===== src/rtl/serial_adder_pkg.sv =====
// Shared constants for the bit-serial adder: FSM state encoding and counter sizing.
package serial_adder_pkg;

  localparam logic [1:0] S_IDLE = 2'd0;
  localparam logic [1:0] S_RUN  = 2'd1;
  localparam logic [1:0] S_DONE = 2'd2;

  function automatic int cnt_width(input int w);
    return (w > 1) ? $clog2(w) : 1;
  endfunction

endpackage


===== src/rtl/add_1.sv =====
// One-bit full-adder cell; the only arithmetic in the serial adder datapath.
module add_1 (
  input  logic cin,
  input  logic a,
  input  logic b,
  output logic cout,
  output logic sum
);

  assign sum  = a ^ b ^ cin;
  assign cout = (a & b) | (cin & (a ^ b));

endmodule


===== src/rtl/serial_adder.sv =====
// Bit-serial WIDTH-bit adder: operands shift LSB-first through one add_1 cell,
// with a carry flop closing the loop; result and done pulse after WIDTH cycles.
//
// state  | meaning
// IDLE   | waiting for start
// RUN    | one operand bit per clock through the cell
// DONE   | result valid for one cycle; start here chains a new add
module serial_adder
  import serial_adder_pkg::*;
#(
  parameter int WIDTH = 8
) (
  input  logic             i_clk,
  input  logic             i_rst_n,
  input  logic             i_start,
  input  logic [WIDTH-1:0] i_a,
  input  logic [WIDTH-1:0] i_b,
  input  logic             i_cin,
  output logic             o_busy,
  output logic             o_done,
  output logic [WIDTH-1:0] o_sum,
  output logic             o_cout
);

  localparam int CW = cnt_width(WIDTH);

  logic [1:0]       r_state;
  logic [1:0]       w_state_next;
  logic [CW-1:0]    r_cnt;
  logic [WIDTH-1:0] r_a_sh;
  logic [WIDTH-1:0] r_b_sh;
  // The MSB of the partial sum is always the current cell output, so only
  // WIDTH-1 bits need storing between edges.
  logic [WIDTH-2:0] r_sum_sh;
  logic             r_carry;
  logic [WIDTH-1:0] r_sum;
  logic             r_cout;

  logic             w_accept;
  logic             w_last;
  logic             w_cell_sum;
  logic             w_cell_cout;
  logic [WIDTH-1:0] w_sum_next;

  add_1 u_add_1 (
    .cin  (r_carry),
    .a    (r_a_sh[0]),
    .b    (r_b_sh[0]),
    .cout (w_cell_cout),
    .sum  (w_cell_sum)
  );

  assign w_accept   = i_start && ((r_state == S_IDLE) || (r_state == S_DONE));
  assign w_last     = (r_state == S_RUN) && (r_cnt == CW'(WIDTH - 1));
  assign w_sum_next = {w_cell_sum, r_sum_sh};

  always_comb begin
    w_state_next = r_state;
    case (r_state)
      S_IDLE:  if (i_start) w_state_next = S_RUN;
      S_RUN:   if (w_last) w_state_next = S_DONE;
      S_DONE:  w_state_next = i_start ? S_RUN : S_IDLE;
      default: w_state_next = S_IDLE;
    endcase
  end

  always_ff @(posedge i_clk or negedge i_rst_n) begin
    if (!i_rst_n) begin
      r_state  <= S_IDLE;
      r_cnt    <= '0;
      r_a_sh   <= '0;
      r_b_sh   <= '0;
      r_sum_sh <= '0;
      r_carry  <= 1'b0;
      r_sum    <= '0;
      r_cout   <= 1'b0;
    end else begin
      r_state <= w_state_next;
      if (w_accept) begin
        r_a_sh   <= i_a;
        r_b_sh   <= i_b;
        r_carry  <= i_cin;
        r_cnt    <= '0;
        r_sum_sh <= '0;
      end else if (r_state == S_RUN) begin
        r_a_sh   <= {1'b0, r_a_sh[WIDTH-1:1]};
        r_b_sh   <= {1'b0, r_b_sh[WIDTH-1:1]};
        r_carry  <= w_cell_cout;
        r_sum_sh <= w_sum_next[WIDTH-1:1];
        r_cnt    <= r_cnt + CW'(1);
        if (w_last) begin
          r_sum  <= w_sum_next;
          r_cout <= w_cell_cout;
        end
      end
    end
  end

  assign o_busy = (r_state == S_RUN);
  assign o_done = (r_state == S_DONE);
  assign o_sum  = r_sum;
  assign o_cout = r_cout;

endmodule


===== config.mk =====
export PLATFORM = asap7
export DESIGN_NAME = serial_adder
export DESIGN_NICKNAME = d
export VERILOG_FILES = /design/src/rtl/serial_adder_pkg.sv /design/src/rtl/add_1.sv /design/src/rtl/serial_adder.sv
export SDC_FILE = /design/constraint.sdc
export NUM_CORES = 1
export LEC_CHECK = 0
export ABC_CLOCK_PERIOD_IN_PS = 185
export BUFFER_PORTS_ARGS = -buffer_cell BUFx2_ASAP7_75t_R
export CAP_MARGIN = 10
export CORE_MARGIN = 2
export CORE_UTILIZATION = 40
export CORNER = BC
export DETAILED_ROUTE_END_ITERATION = 10
export SYNTH_ARGS = -nofsm -noshare
export SYNTH_HDL_FRONTEND = slang
export SYNTH_HIERARCHICAL = 1
export SYNTH_MINIMUM_KEEP_SIZE = 0
export SYNTH_SLANG_ARGS = --single-unit
export TNS_END_PERCENT = 10

===== constraint.sdc =====
# times in ps, capacitances in fF
create_clock -name i_clk -period 185 [get_ports i_clk]
set_clock_uncertainty 10 [all_clocks]
set_input_delay 27.75 -clock i_clk [delete_from_list [all_inputs] [get_ports i_clk]]
set_output_delay 27.75 -clock i_clk [all_outputs]
set_load 5 [all_outputs]

* After elaboration in Yosys (flattened, before gate mapping)
Cells that the tools add are included.
Cells by class: add/subtract/negate cells 1, reduce and logical (&&, ||, !) cells 7, eq/ne operators 5, mux-type cells 14, bitwise logic cells 6
Operators with widths (count):
- $mux W8 | 4
- $mux W7 | 2
- $mux W3 | 2
- $pmux W2 S3 | 1
- $mux W2 | 2
- $add A3 B1 Y3 const B | 1
- $eq A3 B3 Y1 const B | 1
- $mux W1 | 3
- $reduce_and A3 Y1 | 1
- $and A1 B1 Y1 | 2
- $eq A2 B1 Y1 const B | 1
- $eq A2 B2 Y1 const B | 1
- $logic_and A1 B1 Y1 | 2
- $logic_not A2 Y1 | 1
- $ne A2 B1 Y1 const B | 1
- $ne A2 B2 Y1 const B | 1
- $reduce_and A2 Y1 | 1
- $reduce_bool A2 Y1 | 1
- $xor A1 B1 Y1 | 2
- $logic_or A1 B1 Y1 | 1
- $not A1 Y1 | 1
- $or A1 B1 Y1 | 1
Word-level totals: input bits 20, logic and storage cells 41, register bits after elaboration 38, output and inout bits 11

* Logic depth before layout (Yosys ltp)
Gate-level depths: netlist of run 1.
word-level depth 5, gate-level depth with buffers 5

* Modules after synthesis
Netlist of run 1, hierarchy kept.
Modules (own cells, without submodules):
- serial_adder | sequential area each 14.405 um^2, cells each 184, instances 1, area each 29.131 um^2
- add_1 | sequential area each 0.000 um^2, cells each 3, instances 1, area each 0.350 um^2

* Worst setup path after synthesis of run 1
OpenSTA, ideal clock, no wires.
path kind reg2out, start register r_state[0], end output o_busy, setup slack 13.9 ps, buffers on the path 1, data arrival time 133.3 ps, stages on the path, launching flop included 5, path through DFFASRHQNx1 > INVx2 > BUFx3 > NAND2x2 > INVx1
Between the ends: longest elaborated chain between the ends 1
RTL lines:
- start: declaration | RTL line serial_adder.sv:27 | logic [1:0] r_state;
- start signal: assignment | RTL line serial_adder.sv:78 | r_state <= w_state_next;
- $eq A2 B1 Y1 | RTL line serial_adder.sv:99 | assign o_busy = (r_state == S_RUN);
- end: declaration | RTL line serial_adder.sv:19 | output logic o_busy,
No other way between the ends.

* Final worst setup path of run 1
Same ends and word-level chain as after synthesis.

==> out/metrics.cfg, run 1 <==
[detailed_routing]
post_drt_wl_per_cell_um = 1.69
drt_iter0_drc = 60
vias = 2070
ant_nets = 0
via_per_inst = 5.95
routed_wl_um = 587
drc = 0
dr.pass1.iters = 3

[clocking]
numCtsBuffers = 5
clk_pin_slew_ps = 28
cts_tree = done
insertion_delay_ps = 40
clock_sinks = 38
cts-htree-levels = 2
clockBufferDepth = 2
cts_root_buffer = BUFx2

[synth]
ys_types = 28
yosysSeqAreaShare_pct = 48.9
synth_largest_area_cell = DFFASRHQNx1
yosysWarnings = 33
syn-cell-area_um2 = 29.5
netlist_instances = 187
synth_top_area_share_pct = 48.9
synth-seq-cells = 38
async_flop_share_pct = 100
synth_ff_type = DFFASRHQNx1
synth_area_leaders = DFFASRHQNx1 49%, AO31x2 11%, AND3x1 5.0%, INVx1 4.7%, AO21x1 4.2%
syn_avg_cell_area_um2 = 0.158

[power]
p_sw_share_pct = 39.6
p_switching_uw = 737
p_leak_uw = 0.0174
irDropWorstVdd_uv = 8630
p_total_uw = 1860
power_density_mw_per_mm2 = 48600
power_frac_clock_pct = 11.2
seqPwrFrac_pct = 33.6
internal_power_uw = 1120
p_comb_share_pct = 55.2

[sta]
slew_headroom_pct = 58.6
fin_crit_ps = 184
finalCritPeriodShare_pct = 99.2
max_freq_ghz = 5.45
finalSetupViolCount = 0
rsz0062_at_grt = true
hold_viol = 0
worstMarginPinSlew_ps = 133
hold_ws_ps = 3.33
fin_tns_setup_ps = 0
slew_viol_final = 0
setup_slack_ps = 1.48

[placed_design]
port-buffer-count = 30
hpwl_um = 396
gp_congestion = 0.527
post-place-ws_ps = 15.2

[die]
initial_core_util_pct = 41.3
chipHeight_um = 12.6
fp.dieW_um = 12.6
die_area_um2 = 158
num_rows = 31
core-area_um2 = 71.4
ioPinCount = 31

[setup_path]
crit_fanout = 4
critPathKind = flop to primary output
arrival_ps = 146
rr_worst_depth = 5
start_kind = flop
critPathRequiredTime_ps = 147
timing.rr.start = r_state[0]
r2r-end = r_cnt[1]
end_kind = primary output
regToRegSetupSlack_ps = 5

[cells_and_area]
layout_common_cells = 53 x BUFx2, 38 x DFFASRHQNx1, 38 x TIEHIx1
diodes = 0
nets = 306
drive_above_1_share_pct = 36.0
final_common_cell = BUFx2
synthToLayoutAreaGrowth_pct = 29.8

[grt]
grt_first_pass_wirelength_um = 966
grt_max_degree = 39
grt_overflow_total = 0
grtUsageTotal_pct = 4.61
grt_pass1_vias = 1981

[worst_hold_path]
hold_path_depth = 3
hold_class = input port to flop
holdPathEnd = r_b_sh[7]
min_from = i_b[7]

[status]
status = complete, no violations

[run]
maxCapViolCount = 0

## cell usage after synthesis, types with 2 or more instances
master / number
BUFx2: 7
AO21x1: 14
OR3x1: 12
AO21x2: 2
INVx1: 32
AND4x1: 9
OAI22x1: 6
BUFx6f: 2
AO221x1: 3
INVx3: 2
AOI21x1: 7
BUFx3: 4
DFFASRHQNx1: 38
NAND2x2: 2
AND3x1: 17
AND2x2: 2
INVx2: 2
AO31x2: 14
AO32x1: 3
## layer usage
layer | wire (um) | vias up | track usage, %
M3 | 282 | 75 | 8.74
M4 | 29 | 25 | 1.18
M6 | 0 | 0 | 0
M5 | 32 | 0 | 2.16
M7 | 0 | - | 0
M1 | - | 801 | -
M2 | 243 | 1169 | 10.5
## stage by stage
step,utilization [%],instances,cell area [um2]
after detailed placement,48.6,311,34.7
after CTS,53.1,346,37.9
after floorplan,-,224,31.1
final,53.6,348,38.3
after global routing,53.6,348,38.3
after global placement,48.6,311,34.7
## cells by family after synthesis
family	count (synthesis)	synth area share, %
AO/OA/AOI/OAI	52	25.8
adder cells (fa/ha/maj)	1	0.692
buffers and inverters	50	9.94
flip-flops	38	48.9
other	1	0.148
AND/OR/NAND/NOR	45	14.5
## power groups by stage
stage	sequential [uW]	clock (uW)	combinational, uW
4_1_cts	625	213	1020
5_1_grt	634	222	1070
3_5_place_dp	635	0	952
6_report	624	209	1030
3_3_place_gp	633	0	947
2_1_floorplan	625	0	839
## worst max-delay path by stage
stage | from | end | slack [ps] | cells past startpoint
after global routing | r_state[0] | o_busy | -6 | 4
after global placement | r_state[0] | r_cnt[2] | 17 | 4
after floorplan | r_state[0] | o_busy | 14 | 4
after detailed placement | r_state[0] | r_cnt[2] | 15 | 4
final | r_state[0] | o_busy | 1 | 4
after CTS | r_state[0] | o_busy | -5 | 5
## flip-flops by register name, summed over array words and instances, names as in the netlist
name,flops
o_cout,1
o_sum,8
r_a_sh,8
r_b_sh,8
r_carry,1
r_cnt,3
r_state,2
r_sum_sh,7
## cell type report
type                            instances  area (um2)
Fill cell                             400        33.2
Multi-Input combinational cell         98        12.2
Timing Repair Buffer                   68        5.67
Sequential cell                        38        14.4
Tie cell                               38        1.66
Inverter                               36        1.68
Clock inverter                          1      0.0875
Clock buffer                            7       0.773
Tap cell                               62        1.81
## critical path, stage by stage, from the launching register on
cell and delay (ps):
DFFASRHQNx1 56, INVx2 14, NAND2x2 12, INVx1 6, BUFx3 16
## repair_timing
item | in CTS | in global routing
setup buffers | 7 | 2
hold buffers | 18 | 1
resized for setup | 12 | 7
gates cloned | 2 | 0
setup endpoints to repair | 2 | 33
pin swaps | 0 | 3
endpoints found under the hold margin | 22 | 1
Power figures use the tool's default switching activity.
==> inputs of run 2 (changes only) <==
Settings changed: CORE_ASPECT_RATIO from default to 1.2.
==> run 2 against run 1 <==
Against the previous run: the run now ends with negative hold slack, negative setup slack unresolved; cell count up 2.0%; flip-flop and latch count unchanged; register-to-register slack worse by 2 ps; maximum frequency down 1.0%; critical path depth unchanged; critical endpoint is now o_done; combinational power up 4%; utilization up 0.76 points; global-route usage up 0.31 points; highest routed layer unchanged.
==> out/metrics.cfg, run 2 (synthesis results as in run 1) <==
[setup_path]
critPathRequiredTime_ps = 147  ; about the same
regToRegSetupSlack_ps = 2  ; -2 ps
end_kind = primary output
rr_worst_depth = 5  ; unchanged
crit_fanout = 3  ; -1
r2r-end = r_cnt[2]
timing.rr.start = r_state[0]
critPathKind = flop to primary output
arrival_ps = 148  ; +2 ps
start_kind = flop

[clocking]
cts_tree = done
clock_sinks = 38  ; unchanged
clk_pin_slew_ps = 25  ; -3 ps
clockBufferDepth = 2  ; unchanged
numCtsBuffers = 5  ; unchanged
insertion_delay_ps = 39  ; about the same
cts-htree-levels = 2  ; unchanged
cts_root_buffer = BUFx2

[die]
chipHeight_um = 13.4  ; +6.5%
initial_core_util_pct = 41.3  ; about the same
num_rows = 34  ; +9.7%
ioPinCount = 31  ; unchanged
fp.dieW_um = 11.8  ; -5.9%
die_area_um2 = 159  ; +0.18%
core-area_um2 = 71.4  ; about the same

[cells_and_area]
synthToLayoutAreaGrowth_pct = 31.6
final_cell_area_um2 = 38.8  ; +1.4%
nFillCells = 384  ; -4.0%
layout_common_cells = 52 x BUFx2, 38 x DFFASRHQNx1, 38 x TIEHIx1
final_common_cell = BUFx2
drive_above_1_share_pct = 36.6  ; +0.57 points
diodes = 0  ; unchanged
nets = 307  ; +0.33%

[sta]
worstMarginPinSlew_ps = 125  ; -7.26 ps
hold_viol = 9  ; +9
max_freq_ghz = 5.39  ; -1.0%
rsz0062_at_grt = true
slew_headroom_pct = 60.8  ; +2.3 points
fin_crit_ps = 185  ; +1.89 ps
setup_slack_ps = -0.413  ; -1.89 ps
slew_viol_final = 0  ; unchanged
finalCritPeriodShare_pct = 100  ; +1.0 points
finalSetupViolCount = 1  ; +1
hold_ws_ps = -1.86  ; -5.20 ps

[placed_design]
gp_congestion = 0.560  ; +6.2%
postPlaceCellArea_um2 = 35.1  ; +1.3%
hpwl_um = 397  ; +0.18%
port-buffer-count = 30  ; unchanged
post-place-ws_ps = 17.3  ; +2.17 ps

[detailed_routing]
drc = 0  ; unchanged
dr.pass1.iters = 3  ; unchanged
vias = 2148  ; +3.8%
via_per_inst = 6.05  ; +1.7%
post_drt_wl_per_cell_um = 1.69  ; +0.37%
routed_wl_um = 601  ; +2.4%
ant_nets = 0  ; unchanged
drt_iter0_drc = 57  ; -5.0%

[status]
violations = negative hold slack, negative setup slack
status = complete, but fails checks

[power]
p_comb_share_pct = 56.5  ; +1.3 points
p_switching_uw = 746  ; +1.2%
power_density_mw_per_mm2 = 48900  ; +0.62%
seqPwrFrac_pct = 32.7  ; -0.9 points
p_leak_uw = 0.0179  ; +2.9%
p_total_uw = 1900  ; +2.0%
power_frac_clock_pct = 10.8  ; -0.4 points
irDropWorstVdd_uv = 7970  ; -7.6%
internal_power_uw = 1150  ; +2.5%
p_sw_share_pct = 39.3  ; -0.30 points

[grt]
grt_first_pass_wirelength_um = 1030  ; +6.3%
grt_max_degree = 39  ; unchanged
grt_pass1_vias = 2011  ; +1.5%
grtUsageTotal_pct = 4.92  ; +0.31 points
grt_overflow_total = 0  ; unchanged

[worst_hold_path]
hold_class = input port to async pin

[run]
maxCapViolCount = 0  ; unchanged

-- run 2: cell types whose count changed in the layout (fill, tap and decap cells not counted), sizes merged --
cell / previous run / this run
INV: 37 / 36
BUF: 75 / 77
-- run 2: timing repair --
item,CTS,global route
hold buffers,17,0
resized for setup,14,6
setup buffers,9,0
gates cloned,2,0
hold endpoints to repair,17,0
setup endpoints to repair,2,17
pin swaps,0,0
-- run 2: power groups by stage --
stage	clock (uW)	sequential (uW)	combinational, uW
2_1_floorplan	0	625	839
3_3_place_gp	0	631	968
3_5_place_dp	0	633	972
4_1_cts	208	622	1060
5_1_grt	215	631	1120
6_report	204	621	1070
-- run 2: worst max path at each step --
| stage | slack (ps) | endpoint | startpoint | depth (start not counted) |
|---|---|---|---|---|
| 2_1_floorplan | 14 | o_busy | r_state[0] | 4 |
| 3_3_place_gp | 18 | o_sum[7] | r_b_sh[0] | 5 |
| 3_5_place_dp | 17 | o_sum[7] | r_b_sh[0] | 5 |
| 4_1_cts | -0.6 | o_done | r_state[0] | 4 |
| 5_1_grt | -5 | o_done | r_state[0] | 4 |
| 6_report | -0.4 | o_done | r_state[0] | 4 |
-- run 2: layer usage --
metal | vias up | part of all wire (%) | track usage (%) | wire length, um
M1 | 803 | - | - | -
M2 | 1207 | 40 | 11.7 | 240
M3 | 123 | 47 | 9.18 | 280
M4 | 15 | 10 | 1.89 | 63
M5 | 0 | 2.8 | 1.38 | 17
M6 | 0 | 0 | 0 | 0
M7 | - | 0 | 0 | 0
-- run 2: stage by stage --
stage          std cells  util (%)  TNS [ps]
2_1_floorplan        224         -         0
3_3_place_gp         319      49.2         0
3_5_place_dp         319      49.2         0
4_1_cts              355      54.1    -0.639
5_1_grt              355      54.3     -7.24
6_report             355      54.3    -0.413
-- run 2: layout make-up --
class | count | area [um2] | share of cell area, %
Tie cell | 38 | 1.66 | 4.29
Inverter | 36 | 1.75 | 4.51
Clock buffer | 8 | 0.846 | 2.18
Multi-Input combinational cell | 98 | 12.2 | 31.4
Timing Repair Buffer | 69 | 5.96 | 15.4
Sequential cell | 38 | 14.4 | 37.1
Tap cell | 68 | 1.98 | 5.11
-- run 2: worst max-delay path, stage by stage, from the launching register on --
cell and delay (ps):
DFFASRHQNx1 52, BUFx6f 19, BUFx12f 12, AND2x4 12
BUFx6f 13
==> inputs of run 3 (changes only) <==
Settings changed: SYNTH_HIERARCHICAL 1 to default, SYNTH_MINIMUM_KEEP_SIZE 0 to default.
==> run 3 against run 2 <==
Against the previous run: the flow now finishes without violations; final area decreased by 4.2%; maximum frequency rose by 1.6%; clock-buffer cell count is 1 lower; register-to-register slack improved by 7 ps; via count down 2.4%; global-route usage shrank 0.29 points; flip-flop and latch count unchanged; routed wire length is 1.2% lower; utilization is 0.45 points higher; combinational power about the same; die area fell by 2.6%; cell count shrank 2.0%; critical endpoint is now o_busy; largest cell class unchanged; largest power group unchanged.
==> out/metrics.cfg, run 3 <==
[sta]
fin_crit_ps = 182  ; -2.93 ps
worstMarginPinSlew_ps = 125  ; -0.276 ps
slew_viol_final = 0  ; unchanged
slew_headroom_pct = 60.9  ; +0.086 points
hold_viol = 0  ; -9
rsz0062_at_grt = true
finalSetupViolCount = 0  ; -1
hold_ws_ps = 1.93  ; +3.79 ps
finalCritPeriodShare_pct = 98.6  ; -1.6 points
max_freq_ghz = 5.48  ; +1.6%

[cells_and_area]
nets = 302  ; -1.6%
drive_above_1_share_pct = 40.1  ; +3.5 points
diodes = 0  ; unchanged
final_common_cell = BUFx2
synthToLayoutAreaGrowth_pct = 31.1
final_cell_area_um2 = 37.2  ; -4.2%
layout_common_cells = 52 x BUFx2, 38 x INVx1, 38 x DFFASRHQNx1, 38 x TIEHIx1
finalCoreUtilization_pct = 54.8  ; +0.45 points

[clocking]
cts-htree-levels = 2  ; unchanged
clk_pin_slew_ps = 27  ; +2 ps
cts_tree = done
clock_sinks = 38  ; unchanged
numCtsBuffers = 5  ; unchanged
clockBufferDepth = 2  ; unchanged
insertion_delay_ps = 39  ; about the same
cts_root_buffer = BUFx2

[setup_path]
crit_fanout = 4  ; +1
path_cells = BUFx6f > AND2x4 > BUFx6f
crit_slowest_cell = DFFASRHQNx1
critPathKind = flop to primary output
cp_top_family = flip-flops
timing.rr.start = r_state[1]
regToRegSetupSlack_ps = 9  ; +7 ps
path_depth = 3  ; -1
end_kind = primary output
path_buf_inv = 2  ; -1
rr_worst_depth = 5  ; unchanged
max_stage_delay_ps = 58  ; +6 ps
endpoint = o_busy
cpMostUsedCell = BUFx6f
arrival_ps = 145  ; -3 ps
r2r-end = r_cnt[2]
start_kind = flop
worstSetupStartpoint = r_state[1]
critPathRequiredTime_ps = 147  ; about the same

[placed_design]
hpwl_um = 397  ; about the same
gp_congestion = 0.530  ; -5.4%
postPlaceCellArea_um2 = 33.8  ; -3.9%
port-buffer-count = 30  ; unchanged

[grt]
grt_max_degree = 39  ; unchanged
grt_overflow_total = 0  ; unchanged
grtUsageTotal_pct = 4.63  ; -0.29 points
grt_first_pass_wirelength_um = 951  ; -7.4%
grt_pass1_vias = 1966  ; -2.2%

[die]
ioPinCount = 31  ; unchanged
core-area_um2 = 67.8  ; -5.0%
die_area_um2 = 155  ; -2.6%
initial_core_util_pct = 41.8  ; +0.50 points
chipHeight_um = 13.2  ; -1.3%
fp.dieW_um = 11.7  ; -1.3%
num_rows = 33  ; -2.9%

[status]
status = complete, no violations

[synth]
synth_area_leaders = DFFASRHQNx1 51%, AO31x2 7.4%, INVx1 5.9%, AND3x1 5.2%, AO221x2 4.0%
syn-cell-area_um2 = 28.4  ; -3.8%
synth_largest_area_cell = DFFASRHQNx1
yosysSeqAreaShare_pct = 50.8  ; +1.9 points
syn_avg_cell_area_um2 = 0.155  ; -1.7%
synth_top_area_share_pct = 50.8  ; +1.9 points
async_flop_share_pct = 100  ; unchanged
synth_commonest_cells = 38 x DFFASRHQNx1, 38 x INVx1, 17 x AND3x1
synth-seq-cells = 38  ; unchanged
ys_types = 23  ; -18%
netlist_instances = 183  ; -2.1%
synth_ff_type = DFFASRHQNx1
yosysWarnings = 1  ; -97%

[detailed_routing]
via_per_inst = 6.02  ; -0.46%
drt_iter0_drc = 68  ; +19%
drc = 0  ; unchanged
routed_wl_um = 594  ; -1.2%
vias = 2096  ; -2.4%
ant_nets = 0  ; unchanged
dr.pass1.iters = 4  ; +1
post_drt_wl_per_cell_um = 1.71  ; +0.82%

[power]
power_density_mw_per_mm2 = 49600  ; +1.4%
irDropWorstVdd_uv = 7240  ; -9.2%
p_leak_uw = 0.0168  ; -6.0%

[run]
maxCapViolCount = 0  ; unchanged

[worst_hold_path]
hold_class = input port to flop

## run 3: cell types whose count changed in the layout (fill, tap and decap cells not counted), moves of 7 or more
cell	previous run	this run
INVx1	31	38
AOI21x1	7	0
OA21x2	1	11
OR5x1	1	9
AO221x2	0	7
AND4x1	9	0
## run 3: worst min-delay path by stage
stage,cells after the start,from,slack (ps),endpoint
5_1_grt,3,i_a[7],0.3,r_a_sh[7]
4_1_cts,3,i_a[7],0.6,r_a_sh[7]
6_report,3,i_a[7],2,r_a_sh[7]
2_1_floorplan,0,i_rst_n,0.8,o_cout
3_3_place_gp,2,i_b[7],35,r_b_sh[7]
3_5_place_dp,2,i_b[7],35,r_b_sh[7]
## run 3: timing repair
action	4_1_cts	5_1_grt
gates cloned	1	1
hold buffers	18	0
setup buffers	8	1
pin swaps	0	0
endpoints found under the hold margin	19	0
setup endpoints to repair	2	8
gates resized for setup	15	1
## run 3: layout make-up
class | count | area, um2
clock inverters | 1 | 0.0875
well taps | 66 | 1.92
flip-flops and latches | 38 | 14.4
fillers | 391 | 30.7
multi-input cells | 90 | 11.0
tie cells | 38 | 1.66
inverters | 40 | 1.79
repair buffers | 68 | 5.50
clock buffers | 7 | 0.773
## run 3: worst min-delay path, cell delays in order
cell and delay, ps:
BUFx2 10, BUFx2 12, AO32x1 16
## run 3: cells by family after synthesis
group | after synthesis | synth area share, %
buf+inv | 55 | 11.0
compound gates | 47 | 23.5
simple gates | 41 | 13.8
flops | 38 | 50.8
fa+ha+maj | 1 | 0.720
other cells | 1 | 0.154
## run 3: per-stage QoR
stage / std cells / TNS (ps) / total power (uW) / worst slack [ps]
finish: 348 / 0 / 1840 / 2.52
detailed placement: 312 / 0 / 1570 / 4.48
CTS: 347 / -3.88 / 1840 / -3.88
global placement: 312 / 0 / 1560 / 7.00
floorplan: 220 / 0 / 1440 / 23.8
global route: 348 / -2.99 / 1910 / -1.61
## run 3: metal layers
| metal | vias to the layer above | wire length, um | GRT usage (%) |
|---|---|---|---|
| M3 | 120 | 291 | 9.13 |
| M5 | 0 | 19 | 1.51 |
| M7 | - | 0 | 0 |
| M6 | 0 | 0 | 0 |
| M4 | 20 | 51 | 1.69 |
| M2 | 1160 | 232 | 10.3 |
| M1 | 796 | - | - |
## run 3: report_power, final
part	total, uW	internal [uW]	switching [uW]
registers	588	524	63.9
logic	1050	518	527
clock network	209	101	108
